**src/rtl/cpu_pkg.sv**
```systemverilog
// Shared types and encodings for the multi-cycle CPU controller:
// FSM states, instruction classes, opcode constants and mux select codes.
package cpu_pkg;

  typedef enum logic [2:0] {
    S_FETCH  = 3'd0,
    S_DECODE = 3'd1,
    S_EXEC   = 3'd2,
    S_MEM_RD = 3'd3,
    S_MEM_WR = 3'd4,
    S_WB     = 3'd5
  } state_t;

  typedef enum logic [3:0] {
    C_NONE  = 4'd0,
    C_ALU_R = 4'd1,
    C_ALU_I = 4'd2,
    C_CMP_R = 4'd3,
    C_CMP_I = 4'd4,
    C_LOAD  = 4'd5,
    C_STOR  = 4'd6,
    C_BCOND = 4'd7,
    C_JCOND = 4'd8,
    C_JAL   = 4'd9
  } iclass_t;

  localparam logic [3:0] OP_RTYPE = 4'b0000;
  localparam logic [3:0] OP_EXT   = 4'b0100;
  localparam logic [3:0] OP_BCOND = 4'b1100;
  localparam logic [3:0] OP_RSVD  = 4'b1111;
  localparam logic [3:0] OP_CMPI  = 4'b1011;

  localparam logic [3:0] EXT_LOAD  = 4'b0000;
  localparam logic [3:0] EXT_STOR  = 4'b0100;
  localparam logic [3:0] EXT_JAL   = 4'b1000;
  localparam logic [3:0] EXT_JCOND = 4'b1100;
  localparam logic [3:0] EXT_CMP   = 4'b1011;

  localparam logic [1:0] PC_INC  = 2'd0;
  localparam logic [1:0] PC_DISP = 2'd1;
  localparam logic [1:0] PC_RSRC = 2'd2;

  localparam logic [1:0] WB_ALU = 2'd0;
  localparam logic [1:0] WB_MEM = 2'd1;
  localparam logic [1:0] WB_PC1 = 2'd2;

  typedef struct packed {
    logic       ir_en;
    logic       pc_en;
    logic [1:0] pc_sel;
    logic       mem_req;
    logic       mem_we;
    logic       addr_sel;
    logic       reg_we;
    logic [1:0] wb_sel;
    logic       imm_sel;
    logic       flag_we;
    logic       illegal;
    logic       timeout;
  } ctrl_t;

  // States in which the controller waits on mem_ready and the timeout counter runs.
  function automatic logic is_mem_wait(input state_t s);
    return (s == S_FETCH) || (s == S_MEM_RD) || (s == S_MEM_WR);
  endfunction

endpackage

```
**src/rtl/cpu_controller_if.sv**
```systemverilog
// Instruction/memory handshake and datapath control bundle between the
// controller (master) and the datapath/memory side (slave).
interface cpu_controller_if;
  logic [3:0] opcode;
  logic [3:0] opcode_ext;
  logic       cond_true;
  logic       mem_ready;

  logic       ir_en;
  logic       pc_en;
  logic [1:0] pc_sel;
  logic       mem_req;
  logic       mem_we;
  logic       addr_sel;
  logic       reg_we;
  logic [1:0] wb_sel;
  logic       imm_sel;
  logic       flag_we;
  logic       illegal;
  logic       timeout;

  modport master (
    input  opcode, opcode_ext, cond_true, mem_ready,
    output ir_en, pc_en, pc_sel, mem_req, mem_we, addr_sel,
           reg_we, wb_sel, imm_sel, flag_we, illegal, timeout
  );

  modport slave (
    output opcode, opcode_ext, cond_true, mem_ready,
    input  ir_en, pc_en, pc_sel, mem_req, mem_we, addr_sel,
           reg_we, wb_sel, imm_sel, flag_we, illegal, timeout
  );
endinterface

```
**src/rtl/cpu_decode.sv**
```systemverilog
// Combinational instruction classifier: opcode/opcode_ext -> class + illegal flag.
module cpu_decode
  import cpu_pkg::*;
(
  input  logic [3:0] opcode,
  input  logic [3:0] opcode_ext,
  output iclass_t    iclass,
  output logic       illegal
);

  always_comb begin
    iclass  = C_NONE;
    illegal = 1'b0;
    case (opcode)
      OP_RTYPE: begin
        if (opcode_ext == EXT_CMP) iclass = C_CMP_R;
        else                       iclass = C_ALU_R;
      end
      OP_EXT: begin
        case (opcode_ext)
          EXT_LOAD:  iclass = C_LOAD;
          EXT_STOR:  iclass = C_STOR;
          EXT_JCOND: iclass = C_JCOND;
          EXT_JAL:   iclass = C_JAL;
          default:   illegal = 1'b1;
        endcase
      end
      OP_BCOND: iclass = C_BCOND;
      OP_RSVD:  illegal = 1'b1;
      OP_CMPI:  iclass = C_CMP_I;
      default:  iclass = C_ALU_I;
    endcase
  end

endmodule

```
**src/rtl/cpu_controller.sv**
```systemverilog
// Multi-cycle CPU control FSM: fetch/decode/execute/memory/write-back
// sequencing with a memory-wait timeout that aborts back to FETCH.
module cpu_controller
  import cpu_pkg::*;
#(
  parameter int MEM_TIMEOUT = 15
) (
  input  logic              clk,
  input  logic              rst_n,
  cpu_controller_if.master  bus
);

  localparam logic [3:0] TMO_CNT = 4'(MEM_TIMEOUT);

  state_t     state;
  state_t     state_nxt;
  iclass_t    cls;
  iclass_t    dec_cls;
  logic       dec_ill;
  logic [3:0] wait_cnt;
  logic       tmo;
  ctrl_t      ctl;
  ctrl_t      ctl_out;

  cpu_decode u_decode (
    .opcode     (bus.opcode),
    .opcode_ext (bus.opcode_ext),
    .iclass     (dec_cls),
    .illegal    (dec_ill)
  );

  assign tmo = is_mem_wait(state) && !bus.mem_ready && (wait_cnt == TMO_CNT);

  // State, latched class and wait counter
  always_ff @(posedge clk or negedge rst_n) begin
    if (!rst_n) begin
      state    <= S_FETCH;
      cls      <= C_NONE;
      wait_cnt <= '0;
    end else begin
      state <= state_nxt;
      if (state == S_DECODE) cls <= dec_cls;
      // A timeout re-enters FETCH from FETCH, so it must clear the count too.
      if (is_mem_wait(state_nxt) && ((state_nxt != state) || tmo))
        wait_cnt <= '0;
      else if (is_mem_wait(state) && !bus.mem_ready)
        wait_cnt <= wait_cnt + 4'd1;
    end
  end

  always_comb begin
    state_nxt = state;
    case (state)
      S_FETCH: begin
        if (bus.mem_ready) state_nxt = S_DECODE;
        else if (tmo)      state_nxt = S_FETCH;
      end
      S_DECODE: begin
        if (dec_ill) state_nxt = S_FETCH;
        else         state_nxt = S_EXEC;
      end
      S_EXEC: begin
        case (cls)
          C_LOAD:  state_nxt = S_MEM_RD;
          C_STOR:  state_nxt = S_MEM_WR;
          default: state_nxt = S_FETCH;
        endcase
      end
      S_MEM_RD: begin
        if (bus.mem_ready) state_nxt = S_WB;
        else if (tmo)      state_nxt = S_FETCH;
      end
      S_MEM_WR: begin
        if (bus.mem_ready || tmo) state_nxt = S_FETCH;
      end
      S_WB:    state_nxt = S_FETCH;
      default: state_nxt = S_FETCH;
    endcase
  end

  always_comb begin
    ctl = '0;
    case (state)
      S_FETCH: begin
        ctl.mem_req = 1'b1;
        ctl.ir_en   = bus.mem_ready;
      end
      S_DECODE: begin
        if (dec_ill) begin
          ctl.illegal = 1'b1;
          ctl.pc_en   = 1'b1;
          ctl.pc_sel  = PC_INC;
        end
      end
      S_EXEC: begin
        case (cls)
          C_ALU_R, C_ALU_I, C_CMP_R, C_CMP_I: begin
            ctl.reg_we  = (cls == C_ALU_R) || (cls == C_ALU_I);
            ctl.wb_sel  = WB_ALU;
            ctl.flag_we = 1'b1;
            ctl.imm_sel = (cls == C_ALU_I) || (cls == C_CMP_I);
            ctl.pc_en   = 1'b1;
            ctl.pc_sel  = PC_INC;
          end
          C_BCOND: begin
            ctl.pc_en  = 1'b1;
            ctl.pc_sel = bus.cond_true ? PC_DISP : PC_INC;
          end
          C_JCOND: begin
            ctl.pc_en  = 1'b1;
            ctl.pc_sel = bus.cond_true ? PC_RSRC : PC_INC;
          end
          C_JAL: begin
            ctl.reg_we = 1'b1;
            ctl.wb_sel = WB_PC1;
            ctl.pc_en  = 1'b1;
            ctl.pc_sel = PC_RSRC;
          end
          default: ;
        endcase
      end
      S_MEM_RD: begin
        ctl.mem_req  = 1'b1;
        ctl.addr_sel = 1'b1;
      end
      S_MEM_WR: begin
        ctl.mem_req  = 1'b1;
        ctl.mem_we   = 1'b1;
        ctl.addr_sel = 1'b1;
        ctl.pc_en    = bus.mem_ready;
        ctl.pc_sel   = PC_INC;
      end
      S_WB: begin
        ctl.reg_we = 1'b1;
        ctl.wb_sel = WB_MEM;
        ctl.pc_en  = 1'b1;
        ctl.pc_sel = PC_INC;
      end
      default: ;
    endcase
    // An aborted access drops every strobe and leaves the PC alone.
    if (tmo) begin
      ctl         = '0;
      ctl.timeout = 1'b1;
    end
  end

  // Reset blanks the outputs combinationally, without waiting for a clock.
  assign ctl_out = rst_n ? ctl : '0;

  assign bus.ir_en    = ctl_out.ir_en;
  assign bus.pc_en    = ctl_out.pc_en;
  assign bus.pc_sel   = ctl_out.pc_sel;
  assign bus.mem_req  = ctl_out.mem_req;
  assign bus.mem_we   = ctl_out.mem_we;
  assign bus.addr_sel = ctl_out.addr_sel;
  assign bus.reg_we   = ctl_out.reg_we;
  assign bus.wb_sel   = ctl_out.wb_sel;
  assign bus.imm_sel  = ctl_out.imm_sel;
  assign bus.flag_we  = ctl_out.flag_we;
  assign bus.illegal  = ctl_out.illegal;
  assign bus.timeout  = ctl_out.timeout;

endmodule

```
**src/flat_wrapper.sv**
```systemverilog
// flat-port wrapper written by rule: the top's interface ports become plain ports
module cpu_controller_flat import cpu_pkg::*;
#(
  parameter int MEM_TIMEOUT = 15
)
  (clk, rst_n, bus_opcode, bus_opcode_ext, bus_cond_true, bus_mem_ready, bus_ir_en, bus_pc_en, bus_pc_sel, bus_mem_req, bus_mem_we, bus_addr_sel, bus_reg_we, bus_wb_sel, bus_imm_sel, bus_flag_we, bus_illegal, bus_timeout);
  cpu_controller_if bus_i ();
  input  logic clk;
  input  logic rst_n;
  input wire logic [$bits(bus_i.opcode)-1:0] bus_opcode;
  input wire logic [$bits(bus_i.opcode_ext)-1:0] bus_opcode_ext;
  input wire logic [$bits(bus_i.cond_true)-1:0] bus_cond_true;
  input wire logic [$bits(bus_i.mem_ready)-1:0] bus_mem_ready;
  output wire logic [$bits(bus_i.ir_en)-1:0] bus_ir_en;
  output wire logic [$bits(bus_i.pc_en)-1:0] bus_pc_en;
  output wire logic [$bits(bus_i.pc_sel)-1:0] bus_pc_sel;
  output wire logic [$bits(bus_i.mem_req)-1:0] bus_mem_req;
  output wire logic [$bits(bus_i.mem_we)-1:0] bus_mem_we;
  output wire logic [$bits(bus_i.addr_sel)-1:0] bus_addr_sel;
  output wire logic [$bits(bus_i.reg_we)-1:0] bus_reg_we;
  output wire logic [$bits(bus_i.wb_sel)-1:0] bus_wb_sel;
  output wire logic [$bits(bus_i.imm_sel)-1:0] bus_imm_sel;
  output wire logic [$bits(bus_i.flag_we)-1:0] bus_flag_we;
  output wire logic [$bits(bus_i.illegal)-1:0] bus_illegal;
  output wire logic [$bits(bus_i.timeout)-1:0] bus_timeout;
  assign bus_i.opcode = bus_opcode;
  assign bus_i.opcode_ext = bus_opcode_ext;
  assign bus_i.cond_true = bus_cond_true;
  assign bus_i.mem_ready = bus_mem_ready;
  assign bus_ir_en = bus_i.ir_en;
  assign bus_pc_en = bus_i.pc_en;
  assign bus_pc_sel = bus_i.pc_sel;
  assign bus_mem_req = bus_i.mem_req;
  assign bus_mem_we = bus_i.mem_we;
  assign bus_addr_sel = bus_i.addr_sel;
  assign bus_reg_we = bus_i.reg_we;
  assign bus_wb_sel = bus_i.wb_sel;
  assign bus_imm_sel = bus_i.imm_sel;
  assign bus_flag_we = bus_i.flag_we;
  assign bus_illegal = bus_i.illegal;
  assign bus_timeout = bus_i.timeout;
  cpu_controller #(.MEM_TIMEOUT(MEM_TIMEOUT)) u_core (.clk(clk), .rst_n(rst_n), .bus(bus_i));
endmodule
```
**config.mk**
```make
export PLATFORM = asap7
export DESIGN_NAME = cpu_controller_flat
export DESIGN_NICKNAME = d
export VERILOG_FILES = /design/src/rtl/cpu_pkg.sv /design/src/rtl/cpu_controller_if.sv /design/src/rtl/cpu_decode.sv /design/src/rtl/cpu_controller.sv /design/src/flat_wrapper.sv
export SDC_FILE = /design/constraint.sdc
export NUM_CORES = 1
export LEC_CHECK = 0
export ABC_AREA = 1
export BUFFER_PORTS_ARGS = -buffer_cell BUFx2_ASAP7_75t_R
export CORE_ASPECT_RATIO = 1.25
export CORE_MARGIN = 2
export CORE_UTILIZATION = 40
export CORNER = TC
export DETAILED_ROUTE_END_ITERATION = 10
export GPL_ROUTABILITY_DRIVEN = 0
export PLACE_DENSITY_LB_ADDON = 0.08
export SYNTH_ARGS = -nofsm -noshare
export SYNTH_HDL_FRONTEND = slang
export SYNTH_SLANG_ARGS = --single-unit
```
**constraint.sdc**
```tcl
# times in ps, capacitances in fF
create_clock -name clk -period 410 [get_ports clk]
set_input_delay 82 -clock clk [delete_from_list [all_inputs] [get_ports clk]]
set_output_delay 82 -clock clk [all_outputs]
set_load 0.5 [all_outputs]
```
; ---- Yosys cells after proc, flatten, opt, wreduce, memory -nomap -nowiden
; Cells that the tools add are included.
[totals]
ff_bits = 11
inputBits = 12
elab_cells = 82
output_inout_bits = 14
[op_classes]
n_mux = 31
n_addsub = 1
n_eq_ne = 26
n_reduce_logical = 21
[op_table]
columns = cell, count
row1 = $eq A4 B4 Y1 const B, 9
row2 = $mux W14, 2
row3 = $eq A4 B3 Y1 const B, 6
row4 = $pmux W3 S4, 2
row5 = $pmux W4 S5, 1
row6 = $pmux W3 S2, 3
row7 = $pmux W4 S4, 1
row8 = $mux W3, 5
row9 = $pmux W3 S5, 1
row10 = $mux W2, 5
row11 = $eq A3 B2 Y1 const B, 3
row12 = $eq A3 B3 Y1 const B, 3
row13 = $eq A4 B2 Y1 const B, 2
row14 = $logic_not A4 Y1, 2
row15 = $logic_or A1 B1 Y1, 8
row16 = $mux W1, 8
row17 = $mux W4, 2
row18 = $reduce_or A4 Y1, 2
row19 = $logic_not A3 Y1, 2
row20 = $add A4 B1 Y4 const B, 1
row21 = $eq A4 B1 Y1 const B, 1
row22 = $eq A3 B1 Y1 const B, 1
row23 = $logic_and A1 B1 Y1, 3
row24 = $ne A3 B3 Y1, 1
row25 = other kinds (5), 5

; ---- Depth between registers and ports, before layout
; Gate-level depths: netlist of the first run.
[depth]
ltp_word = 13
depth_mapped = 11
depth_no_buf = 11

; ---- Modules after synthesis
; From an unflattened synthesis of the first run, not the netlist that was laid out.
[unflattened]
cells_unflattened = 167
hier_area_um2 = 19.668
[modules_own_cells]
columns = module, cells_each, seq_area_each_um2, instances, area_each_um2
row1 = cpu_controller, 136, 4.170, 1, 16.402
row2 = cpu_decode, 31, 0.000, 1, 3.266

; ---- Worst setup path before layout of the first run
; No wires, ideal clock.
[synth_path]
path_type = reg2reg
startpoint = reg u_core.state[0]
endpoint = reg u_core.wait_cnt[3]
slack_ps = 113.9
t_required_ps = 383.3
t_arrival_ps = 269.4
synth_period_minus_slack_ps = 296.1
setup_time_ps = 26.7
n_path_buf = 1
path_stages_with_launch = 10
cell_sequence = DFFASRHQNx1 > BUFx6f > INVx3 > AND3x4 > INVx1 > OAI21x1 > NOR3x1 > NOR2x2 > AOI21x1 > AOI21x1
[synth_via]
elab_chain_len = 13
word_cells_on_any_way = 25
cone_classes = eq/ne: 7 / mux: 6 / reduce/logical: 12
[synth_rtl]
columns = item, line
row1 = from (decl), cpu_controller.sv:15  ; state_t state;
row2 = from (signal assigned), cpu_controller.sv:41  ; state <= state_nxt;
row3 = $eq A3 B2 Y1 / $logic_not A3 Y1 (equally long branches), "cpu_pkg.sv:64, cpu_controller.sv:53"
row4 = $logic_or A1 B1 Y1 (2 in a row), cpu_pkg.sv:64  ; return (s == S_FETCH) || (s == S_MEM_RD) || (s == S_MEM_WR);
row5 = $logic_and A1 B1 Y1, "cpu_controller.sv:32, cpu_controller.sv:46"
row6 = $logic_and A1 B1 Y1, cpu_controller.sv:32  ; assign tmo = is_mem_wait(state) && !bus.mem_ready && (wait_cnt == TMO_CNT);
row7 = $mux W3 / $logic_or A1 B1 Y1 (equally long branches), "cpu_controller.sv:56, cpu_controller.sv:71, cpu_controller.sv:74"
row8 = "$mux W3, on equally long branches", "cpu_controller.sv:70, cpu_controller.sv:55, cpu_controller.sv:74"
row9 = $pmux W3 S5, cpu_controller.sv:53  ; case (state)
row10 = $eq A3 B2 Y1 / $logic_not A3 Y1 (equally long branches), cpu_pkg.sv:64
row11 = $logic_or A1 B1 Y1 (2 in a row), cpu_pkg.sv:64
row12 = $logic_and A1 B1 Y1, cpu_controller.sv:44  ; if (is_mem_wait(state_nxt) && ((state_nxt != state) || tmo))
row13 = $mux W4 / $reduce_bool A2 Y1 (equally long branches), n/a
row14 = to (signal assigned), cpu_controller.sv:47  ; wait_cnt <= wait_cnt + 4'd1;
row15 = to (decl), cpu_controller.sv:20  ; logic [3:0] wait_cnt;
; Several ways; a longest one is shown, not always the timed one.
; A chain may end at the register's enable or synchronous reset.

; ---- Worst setup path in the final report of the first run
[layout_path]
startpoint = reg u_core.state[0]
endpoint = out bus_pc_en
[layout_via]
elab_chain_len = 7
word_cells_on_any_way = 13
cone_classes = eq/ne: 5 / mux: 3 / reduce/logical: 5
[layout_rtl]
columns = item, line
row1 = $eq A3 B2 Y1 / $logic_not A3 Y1 (equally long branches), cpu_pkg.sv:64
row2 = $logic_or A1 B1 Y1 (2 in a row), cpu_pkg.sv:64
row3 = $logic_and A1 B1 Y1 (2 in a row), cpu_controller.sv:32
row4 = $mux W14 *, cpu_controller.sv:142  ; if (tmo) begin
row5 = $mux W14 *, cpu_controller.sv:149  ; assign ctl_out = rst_n ? ctl : '0;
row6 = to (decl), flat_wrapper.sv:15  ; output wire logic [$bits(bus_i.pc_en)-1:0] bus_pc_en;
; Mark *: on every way between the ends. The rest lies on a longest branch, timed or not.

==> summary.md, run 1 <==
| Metric | Value |
|---|---|
| Peak supply drop | 2.23 mV |
| HPWL Detailed | 344 um |
| CTS Buffer Depth | 2 |
| Full die area | 124 sq um |
| P_leak | 18.3 nW |
| Vias | between 1000 and 1500 |
| Setup Viol. Count Final | 0 |
| Avg Inst Size Synth | roughly 0.12 sq um |
| Total CTS buffers | 3 |
| GR Overflow Total | 0 |
| Critical path origin | u_core.state[0] |
| GRT Total Usage | 0.0396 |
| Total wire length | 389 um |
| Seq/Total Area, Yosys | 0.206 |
| Worst Skew | between 2 and 2.5 ps |
| Yosys top cell by area | DFFASRHQNx1 |
| Net Sw Power | 0.000144 W |
| Ys Warns | 1 |
| Final net count | 219 |
| Sequential share of power | 0.221 |
| Clock sinks | 11 |
| Total negative setup slack | 0 ps |
| H-tree Lvls | 1 |
| Drt wl/cell | 1.48 um |
| Hold Path Class | in -> async |
| Critical Path AT | 301 ps |
| R2R Path Start | u_core.state[0] |
| DR iter-0 viols | 6 |
| Worst path required time | 328 ps |
| M2 WL | ~170 um |
| Post-synthesis cell type count | 30 |
| Power per Cell Area | around 11000 mW/mm^2 |
| Clock power share | 0.079 |
| Crit share post-route | 0.935 |
| Worst reg-to-reg path cell count | 8 |
| Initial Utilization | 0.427 |
| Status | completed |
| Total power | 0.000268 W |
| Clock transition at the registers of the reported paths | 22 ps |
| Combinational cell fraction of total power | 0.700 |
| Post-CTS Hold Buffers | 0 |
| Top post-synthesis cells by area | DFFASRHQNx1 (21%), NOR2x1 (10%), AOI21x1 (8.7%) |
| Max_slew headroom | 0.694 |
| First-pass GRT wire length | approximately 640 um |
| M3 WL | 188 um |
| Area post-placement | 23.5 sq um |
| CTS tree | done |
| Remaining DRCs | 0 |
| Max-slew violation count | 0 |
| Die height | roughly 12 um |
| Total of max-cap violations | 0 |
| Fmax | between 2000 and 3000 MHz |
| Hold Violations, Final | 0 |
| Switching Share | 0.536 |
| Core Area | 47.4 sq um |
| IO buf count | 25 |
| WHS | 52.5 ps |
| IO Pins | 26 |
| Routed length on M4 | ~21 um |
| Area share of the leading cell type in the synthesized netlist | 0.206 |
| Period minus WS final | 383 ps |
| #FFs+latches synth | 11 |
| # diodes | 0 |
| Share of cells above drive strength 1 | 0.320 |
| Pint | 0.000125 W |
| Largest net degree at the start of global routing | 18 |
| CTS root buf | BUFx2 |
| Cells after Synth | 165 |
| CP startpoint kind | register |
| Pin slew with the least headroom to its limit | 98.0 ps |
| Count of antenna-violating nets left after detailed routing | 0 |
| CP Class | reg -> out |
| Fin util | 0.510 |
| Critical path fanouts, max | 6 |
| Vias per std cell | 5.52 |
| Layout area overhead | 19.6% |
| Initial DRT Pass Iterations | 2 |
| Skew-Pair Late Insertion Delay | 41 ps |
| Horiz. Die Dim | between 10 and 15 um |
| Synthesized area | about 20 sq um |
| CP endpoint kind | primary output |
| Post-route cell area | 24.2 sq um |
| Vias in the first global route | 1380 |
| FP Rows | 28 |
| Unrepaired setup endpoints after global routing | false |
[synthesized netlist by cell type]
library cell	number
DFFASRHQNx1	11
BUFx6f	2
OA211x2	2
OA21x2	5
AOI21x1	15
AND3x1	11
INVx11	1
AO21x1	6
NAND3x2	2
INVx3	1
NOR2x2	5
BUFx12f	2
NAND2x2	5
INVx5	1
AOI22x1	2
NAND3x1	4
NOR2x1	23
NAND2x1	15
NOR3x1	3
XOR2x2	2
AND4x1	3
INVx1	19
INVx2	3
TIEHIx1	1
OAI21x1	12
AND5x1	1
OR3x1	3
XNOR2x1	1
AND3x4	1
AND2x2	3
[path summary, 6_finish.rpt]
check	endpoint	slack, ps
worst min-delay path	u_core.wait_cnt[2]	53
worst max register to register	u_core.wait_cnt[3]	75
worst max-delay path	bus_pc_en	27
worst min register to register	u_core.cls[1]	76
max in group asynchronous	u_core.cls[2]	338
min in group clk	u_core.cls[1]	75
[stage by stage]
step / cells / setup WS [ps]
after global placement: 255 / 63.4
final: 262 / 26.5
after CTS: 259 / 9.47
after global routing: 262 / 15.0
after floorplan: 175 / 114
after detailed placement: 255 / 58.0
[timing repair]
item                       4_1_cts  5_1_grt
resized for setup                0        0
setup buffers                    0        3
setup endpoints to repair        0        1
[routing by layer]
metal / track usage / part of all wire / vias to the layer above
M6: 0 / 0 / 0
M5: 0.0116 / 0.026 / 0
M3: 0.0786 / 0.48 / 47
M4: 0.0125 / 0.054 / 10
M2: 0.0887 / 0.43 / 780
M7: 0 / 0 / -
M1: - / - / 610
[power groups by stage]
stage	combinational [W]	clock, W	sequential (W)
6_report	0.000188	0.0000211	0.0000594
5_1_grt	0.000198	0.0000229	0.0000605
4_1_cts	0.000180	0.0000216	0.0000637
3_5_place_dp	0.000179	0	0.0000646
3_3_place_gp	0.000179	0	0.0000640
2_1_floorplan	0.000174	0	0.0000557
[layout by cell type (no fill, tap or decap), drive strengths merged, types with 3 or more instances in the layout]
cell type and count:
AND2 3, AOI21 15, TIEHI 11, AND3 12, BUF 35, NOR3 3
NAND3 6, DFFASRHQN 11, NAND2 20, OAI21 12, NOR2 28, INV 25
AO21 6, AND4 3, OA21 5, OR3 3
[layout make-up]
type	instances	area (sq um)
Timing Repair Buffer	31	2.41
Clock buffer	4	0.292
Tie cell	11	0.481
Fill cell	289	23.2
Tap cell	56	1.63
Inverter	25	1.37
Multi-Input combinational cell	124	13.8
Sequential cell	11	4.17
[state kept, by name (all words and copies together) (netlist names)]
register / flops
u_core.wait_cnt: 4
u_core.cls: 4
u_core.state: 3
[kinds of logic after synthesis]
family | after synthesis | synth area share
AND/OR/NAND/NOR | 79 | 0.426
other | 1 | 0.00216
buffers and inverters | 29 | 0.108
XOR/XNOR | 3 | 0.0245
flip-flops | 11 | 0.206
AO/OA/AOI/OAI | 42 | 0.233
[worst max-delay path, cell delays in order, from the launching register on]
cell         delay [ps]
DFFASRHQNx1          99
NAND3x2              47
NOR2x1               31
INVx1                24
AOI21x1              12
OR3x1                27
BUFx2                19
No activity file was read; power rests on OpenSTA's default activity.
==> inputs of run 2 (changes only) <==
--- a/config.mk
+++ b/config.mk
@@ -8,7 +8,7 @@
 export ABC_AREA = 1
 export BUFFER_PORTS_ARGS = -buffer_cell BUFx2_ASAP7_75t_R
 export CORE_ASPECT_RATIO = 1.25
-export CORE_MARGIN = 2
+export CORE_MARGIN = 1
 export CORE_UTILIZATION = 40
 export CORNER = TC
 export DETAILED_ROUTE_END_ITERATION = 10
==> run 2 against run 1 <==
Via count rose by 0.69%. Critical path depth did not move. Count of clock-buffer cells in the layout did not move. Clock skew rose by 0.16 ps. Sequential power rose by 6.1%. Register-to-register slack got worse by 6 ps. Sequential share of layout area rose by 0.13 points. Combinational power fell by 4%. Design area fell by 0.72%. Routed wire length fell by 9.8%. Power fell by 2.0%. Setup slack got worse by 4.3 ps. Critical path type unchanged. Largest power group unchanged.
==> summary.md, run 2 (same netlist as run 1, synthesis figures left out) <==
| Metric | Value |
|---|---|
| Layout area overhead | 18.7% |
| Setup bufs post-CTS | 0 |
| Combinational cell fraction of total power | 0.683 |
| Fmax | ~2600 MHz |
| CTS root buf | BUFx2 |
| Total CTS buffers | 3 |
| First-pass GRT wire length | 611 um |
| P_leak | 17.9 nW |
| Horiz. Die Dim | 8.36 um |
| Critical path fanouts, max | 7 |
| Commonest non-fill, non-tap cell in the layout | BUFx2 |
| Vias | 1457 |
| Net Sw Power | around 0.00014 W |
| Count of antenna-violating nets left after detailed routing | 0 |
| GR Overflow Total | 0 |
| GRT Total Usage | 0.0568 |
| Total wire length | 351 um |
| HPWL Detailed | 313 um |
| Worst setup margin | 22.2 ps |
| Pin slew with the least headroom to its limit | 105 ps |
| # diodes | 0 |
| Setup Viol. Count Final | 0 |
| Dpl ws | 65.3 ps |
| Critical Path AT | a little over 300 ps |
| Total power | 0.000263 W |
| IO buf count | 25 |
| Hold Path Class | in -> async |
| IO Pins | 26 |
| Max-slew violation count | 0 |
| Full die area | 83.1 sq um |
| CTS tree | done |
| FP Rows | 29 |
| Share of cells above drive strength 1 | 0.314 |
| Final net count | roughly 220 |
| Vias in the first global route | 1437 |
| Unrepaired setup endpoints after global routing | false |
| Worst Skew | 2.58 ps |
| Power per Cell Area | 11000 mW/mm^2 |
| FF/Latch Area | about 4.2 sq um |
| Status | completed |
| Drt wl/cell | 1.34 um |
| Fin util | 0.485 |
| Worst path required time | 328 ps |
| Remaining DRCs | 0 |
| Resize count post-CTS | 0 |
| Pint | 0.000121 W |
| Core Area | 49.5 sq um |
| Hold Violations, Final | 0 |
| Clock power share | 0.078 |
| Largest net degree at the start of global routing | 18 |
| Crit share post-route | 0.946 |
| Most frequent cells in the layout | BUFx2 (29), NOR2x1 (23), INVx1 (19) |
| Clock sinks | 11 |
| Skew-Pair Late Insertion Delay | 40 ps |
| CP startpoint kind | register |
| Switching Share | 0.539 |
| Initial Utilization | 0.408 |
| # fillers | 278 |
| CP endpoint kind | primary output |
| CTS Buffer Depth | 2 |
| Sequential share of power | 0.239 |
| Peak supply drop | around 2.0 mV |
| Regs by FF count | u_core.cls (4), u_core.wait_cnt (4), u_core.state (3) |
| Period minus WS final | between 300 and 400 ps |
| H-tree Lvls | 1 |
| DR iter-0 viols | 9 |
| CP Class | reg -> out |
| Post-CTS Hold Buffers | 0 |
| Multi-input logic area | about 14 sq um |
| Total negative setup slack | 0 ps |
| Max_slew headroom | 0.671 |
| Die height | just under 10 um |
| Clock transition at the registers of the reported paths | 22 ps |
| Initial DRT Pass Iterations | 2 |
| Total of max-cap violations | 0 |
| Vias per std cell | 5.56 |
run 2: changes by cell type in the layout (fill, tap and decap cells not counted):
cell	previous run	this run
BUFx6f	1	0
BUFx3	5	4
run 2: worst paths after layout:
path | from | end | slack [ps] | depth (start not counted)
setup / recovery | u_core.state[0] | bus_pc_en | 22 | 6
hold / removal | rst_n | u_core.state[2] | 53 | 2
setup reg to reg | u_core.state[0] | u_core.wait_cnt[3] | 69 | 8
hold reg to reg | u_core.cls[2] | u_core.cls[2] | 76 | 1
max in group asynchronous | rst_n | u_core.cls[2] | 338 | 2
min in group clk | u_core.cls[2] | u_core.cls[2] | 76 | 1
run 2: metrics by stage:
stage	std cells	hold WS [ps]	cell area [sq um]
final	262	53.3	24.0
after global routing	262	52.9	24.0
after CTS	262	52.7	24.0
after detailed placement	258	76.2	23.7
after global placement	258	76.3	23.7
after floorplan	175	60.8	20.6
run 2: power by group through the flow:
| stage | Combinational [W] | Clock [W] | Sequential [W] |
|---|---|---|---|
| after global placement | 0.000181 | 0 | 0.0000635 |
| after floorplan | 0.000174 | 0 | 0.0000557 |
| after detailed placement | 0.000181 | 0 | 0.0000639 |
| after global routing | 0.000190 | 0.0000224 | 0.0000643 |
| after CTS | 0.000181 | 0.0000216 | 0.0000631 |
| final | 0.000180 | 0.0000206 | 0.0000630 |
run 2: layer usage:
layer	part of all wire	wire length, um	track usage	up-vias
M7	0	0	0	-
M6	0	0	0	0
M2	0.38	135	0.119	790
M3	0.52	184	0.121	46
M4	0.057	20	0.0148	15
M1	-	-	-	606
M5	0.028	10	0.0196	0
run 2: critical path: stages (launching register included):
cell and delay [ps]:
DFFASRHQNx1 102, NAND3x2 49, NOR2x1 32, INVx1 24, AOI21x1 12, OR3x1 27, BUFx2 19
run 2: final cells by class:
| type | instances | share of cell area |
|---|---|---|
| timing repair buffer | 29 | 0.0906 |
| clock buffer | 4 | 0.0122 |
| multi-input combinational | 124 | 0.576 |
| tie | 11 | 0.0201 |
| sequential | 11 | 0.174 |
| tap | 58 | 0.0705 |
| inverter | 25 | 0.0571 |
==> inputs of run 3 (changes only) <==
--- a/config.mk
+++ b/config.mk
@@ -16,4 +16,6 @@
 export PLACE_DENSITY_LB_ADDON = 0.08
 export SYNTH_ARGS = -nofsm -noshare
 export SYNTH_HDL_FRONTEND = slang
+export SYNTH_HIERARCHICAL = 1
+export SYNTH_MINIMUM_KEEP_SIZE = 0
 export SYNTH_SLANG_ARGS = --single-unit
==> run 3 against run 2 <==
Global-route usage is 0.080 points lower. Sequential power rose by 2%. Hold slack improved by 0.26 ps.
==> summary.md, run 3 <==
| Metric | Value |
|---|---|
| Cell total after placement | between 200 and 300 |
| IO buf count | 25 |
| Combinational cell fraction of total power | 0.675 |
| Top-count cell post-synth | NOR2x1 |
| Critical Path AT | 306 ps |
| CP startpoint kind | register |
| Area share of the leading cell type in the synthesized netlist | 0.212 |
| First-pass GRT wire length | 600 um |
| Ys Warns | 34 |
| Total CTS buffers | 3 |
| Most frequent cells in the layout | NOR2x1 (31), BUFx2 (29), INVx1 (17), NAND2x1 (17), AND2x2 (13) |
| Drt wl/cell | 1.31 um |
| Top post-synthesis cells by count | NOR2x1 (31), INVx1 (17), NAND2x1 (17) |
| Finished Layout Cells | about 260 |
| IO Pins | 26 |
| GR Overflow Total | 0 |
| Largest net degree at the start of global routing | 17 |
| Fmax | 2580 MHz |
| Clock power share | 0.077 |
| Total negative setup slack | 0 ps |
| Power per Cell Area | 11300 mW/mm^2 |
| Regs by FF count | u_core/cls (4), u_core/wait_cnt (4), u_core/state (3) |
| Period minus WS final | about 390 ps |
| Seq/Total Area, Yosys | 0.212 |
| Slowest CP cell | DFFASRHQNx1 |
| # diodes | 0 |
| Top post-synthesis cells by area | DFFASRHQNx1 (21%), NOR2x1 (14%), NAND2x1 (7.6%) |
| Initial DRT Pass Iterations | 2 |
| Count of antenna-violating nets left after detailed routing | 0 |
| Critical path fanouts, max | 6 |
| CP endpoint kind | primary output |
| Vias per std cell | 5.39 |
| Total of max-cap violations | 0 |
| Clock sinks | 11 |
| Asr flop ratio synth | 1.00 |
| DR iter-0 viols | 7 |
| Clock transition at the registers of the reported paths | between 20 and 25 ps |
| Initial Utilization | 0.419 |
| Core Area | ~47 sq um |
| H-tree Lvls | 1 |
| Hold Path Class | in -> async |
| Die height | 9.84 um |
| CP Class | reg -> out |
| Peak supply drop | 1.78 mV |
| P_leak | 17.5 nW |
| Horiz. Die Dim | about 8.3 um |
| Max-slew violation count | 0 |
| CTS tree | done |
| Pint | 0.000125 W |
| Worst Skew | 2.66 ps |
| #FFs+latches synth | 11 |
| HPWL Detailed | slightly above 300 um |
| Post-synthesis cell type count | 32 |
| Remaining DRCs | 0 |
| Full die area | about 81 sq um |
| Commonest non-fill, non-tap cell in the layout | NOR2x1 |
| Cells after Synth | ~170 |
| R2R Path Start | u_core/state[0] |
| Worst path required time | 328 ps |
| Cell family with most CP delay | simple AND/OR/NAND/NOR gates |
| Total wire length | between 300 and 400 um |
| Skew-Pair Late Insertion Delay | 40 ps |
| Final net count | 218 |
| Share of cells above drive strength 1 | 0.346 |
| Switching Share | 0.521 |
| Status | completed |
| Hold Violations, Final | 0 |
| FP Rows | 28 |
| Vias in the first global route | 1404 |
| Net Sw Power | 0.000136 W |
| Max_slew headroom | 0.715 |
| Crit share post-route | 0.945 |
| Avg Inst Size Synth | 0.118 sq um |
| Ys flop type | DFFASRHQNx1 |
| Setup Viol. Count Final | 0 |
| GRT Total Usage | 0.0560 |
| Resize count post-CTS | 0 |
| Ordered cell list for the critical path | AND2x4 > AOI21x1 > NOR2x2 > NOR2x1 > AND2x2 > AO21x1 > BUFx2 |
| Worst reg-to-reg path cell count | 9 |
| Synthesized area | 19.7 sq um |
| Post-CTS Hold Buffers | 0 |
| CTS Buffer Depth | 2 |
| Sequential share of power | 0.247 |
| Bufs and invs on worst path | 1 |
| Vias | 1406 |
| Unrepaired setup endpoints after global routing | false |
| CP max stage delay | between 90 and 100 ps |
| Pin slew with the least headroom to its limit | 91.3 ps |
| Setup bufs post-CTS | 0 |
| RR Endpoint | u_core/wait_cnt[3] |
| Layout area overhead | 17.8% |
| Register-to-register setup slack | just under 60 ps |
| Yosys top cell by area | DFFASRHQNx1 |
| CTS root buf | BUFx2 |
[run 3: power groups by stage]
| stage | clock network [W] | logic, W | registers (W) |
|---|---|---|---|
| floorplan | 0 | 0.000175 | 0.0000568 |
| global placement | 0 | 0.000175 | 0.0000649 |
| detailed placement | 0 | 0.000177 | 0.0000654 |
| CTS | 0.0000206 | 0.000177 | 0.0000646 |
| global route | 0.0000213 | 0.000186 | 0.0000657 |
| finish | 0.0000201 | 0.000176 | 0.0000645 |
[run 3: cell type report]
class | instances | area [sq um]
Inverter | 24 | 1.30
Sequential cell | 11 | 4.17
Tie cell | 11 | 0.481
Multi-Input combinational cell | 126 | 13.1
Clock buffer | 4 | 0.292
Fill cell | 293 | 23.8
Timing Repair Buffer | 29 | 2.17
Tap cell | 56 | 1.63
[run 3: metrics by stage]
step                      utilization  hold slack, ps  area (sq um)  power (W)  setup slack [ps]
after detailed placement        0.487            76.8          22.9   0.000242              56.3
after global routing            0.493            53.3          23.2   0.000273              10.5
final                           0.493            53.6          23.2   0.000261              22.4
after global placement          0.487            76.7          22.9   0.000240              60.5
after CTS                       0.493            53.4          23.2   0.000263              21.6
after floorplan                     -            60.8          20.1   0.000231              94.8
[run 3: logic make-up (layout without fill, tap and decap cells)]
kind of cell,after synthesis,in the layout,share of synthesized area
xor+xnor,2,2,0.0163
buf+inv,29,57,0.119
other cells,1,11,0.00222
flops,11,11,0.212
simple gates,88,88,0.450
compound gates,36,36,0.201
[run 3: layer usage]
layer | vias to the layer above | wire (um) | global-route usage
M1 | 592 | - | -
M2 | 749 | 129 | 0.115
M3 | 54 | 178 | 0.119
M4 | 11 | 26 | 0.0185
M5 | 0 | 9 | 0.0173
M6 | 0 | 0 | 0
M7 | - | 0 | 0
[run 3: worst max-delay path by stage]
stage	startpoint	endpoint	slack (ps)	cells past startpoint
global route	u_core/state[2]	bus_addr_sel	11	8
CTS	u_core/state[0]	bus_addr_sel	22	7
global placement	bus_mem_ready	bus_addr_sel	61	8
floorplan	u_core/state[0]	u_core/wait_cnt[3]	95	10
finish	u_core/state[0]	bus_addr_sel	22	7
detailed placement	u_core/state[0]	u_core/wait_cnt[3]	56	9
[run 3: worst register-to-register path: stages, from the launching register on]
cell         delay [ps]
DFFASRHQNx1          96
NAND2x2              30
NOR2x1               24
NAND3x1              34
INVx1                17
AOI21x1              26
OAI21x1              30
NAND2x1              26
XNOR2x2              42
NOR2x2               10
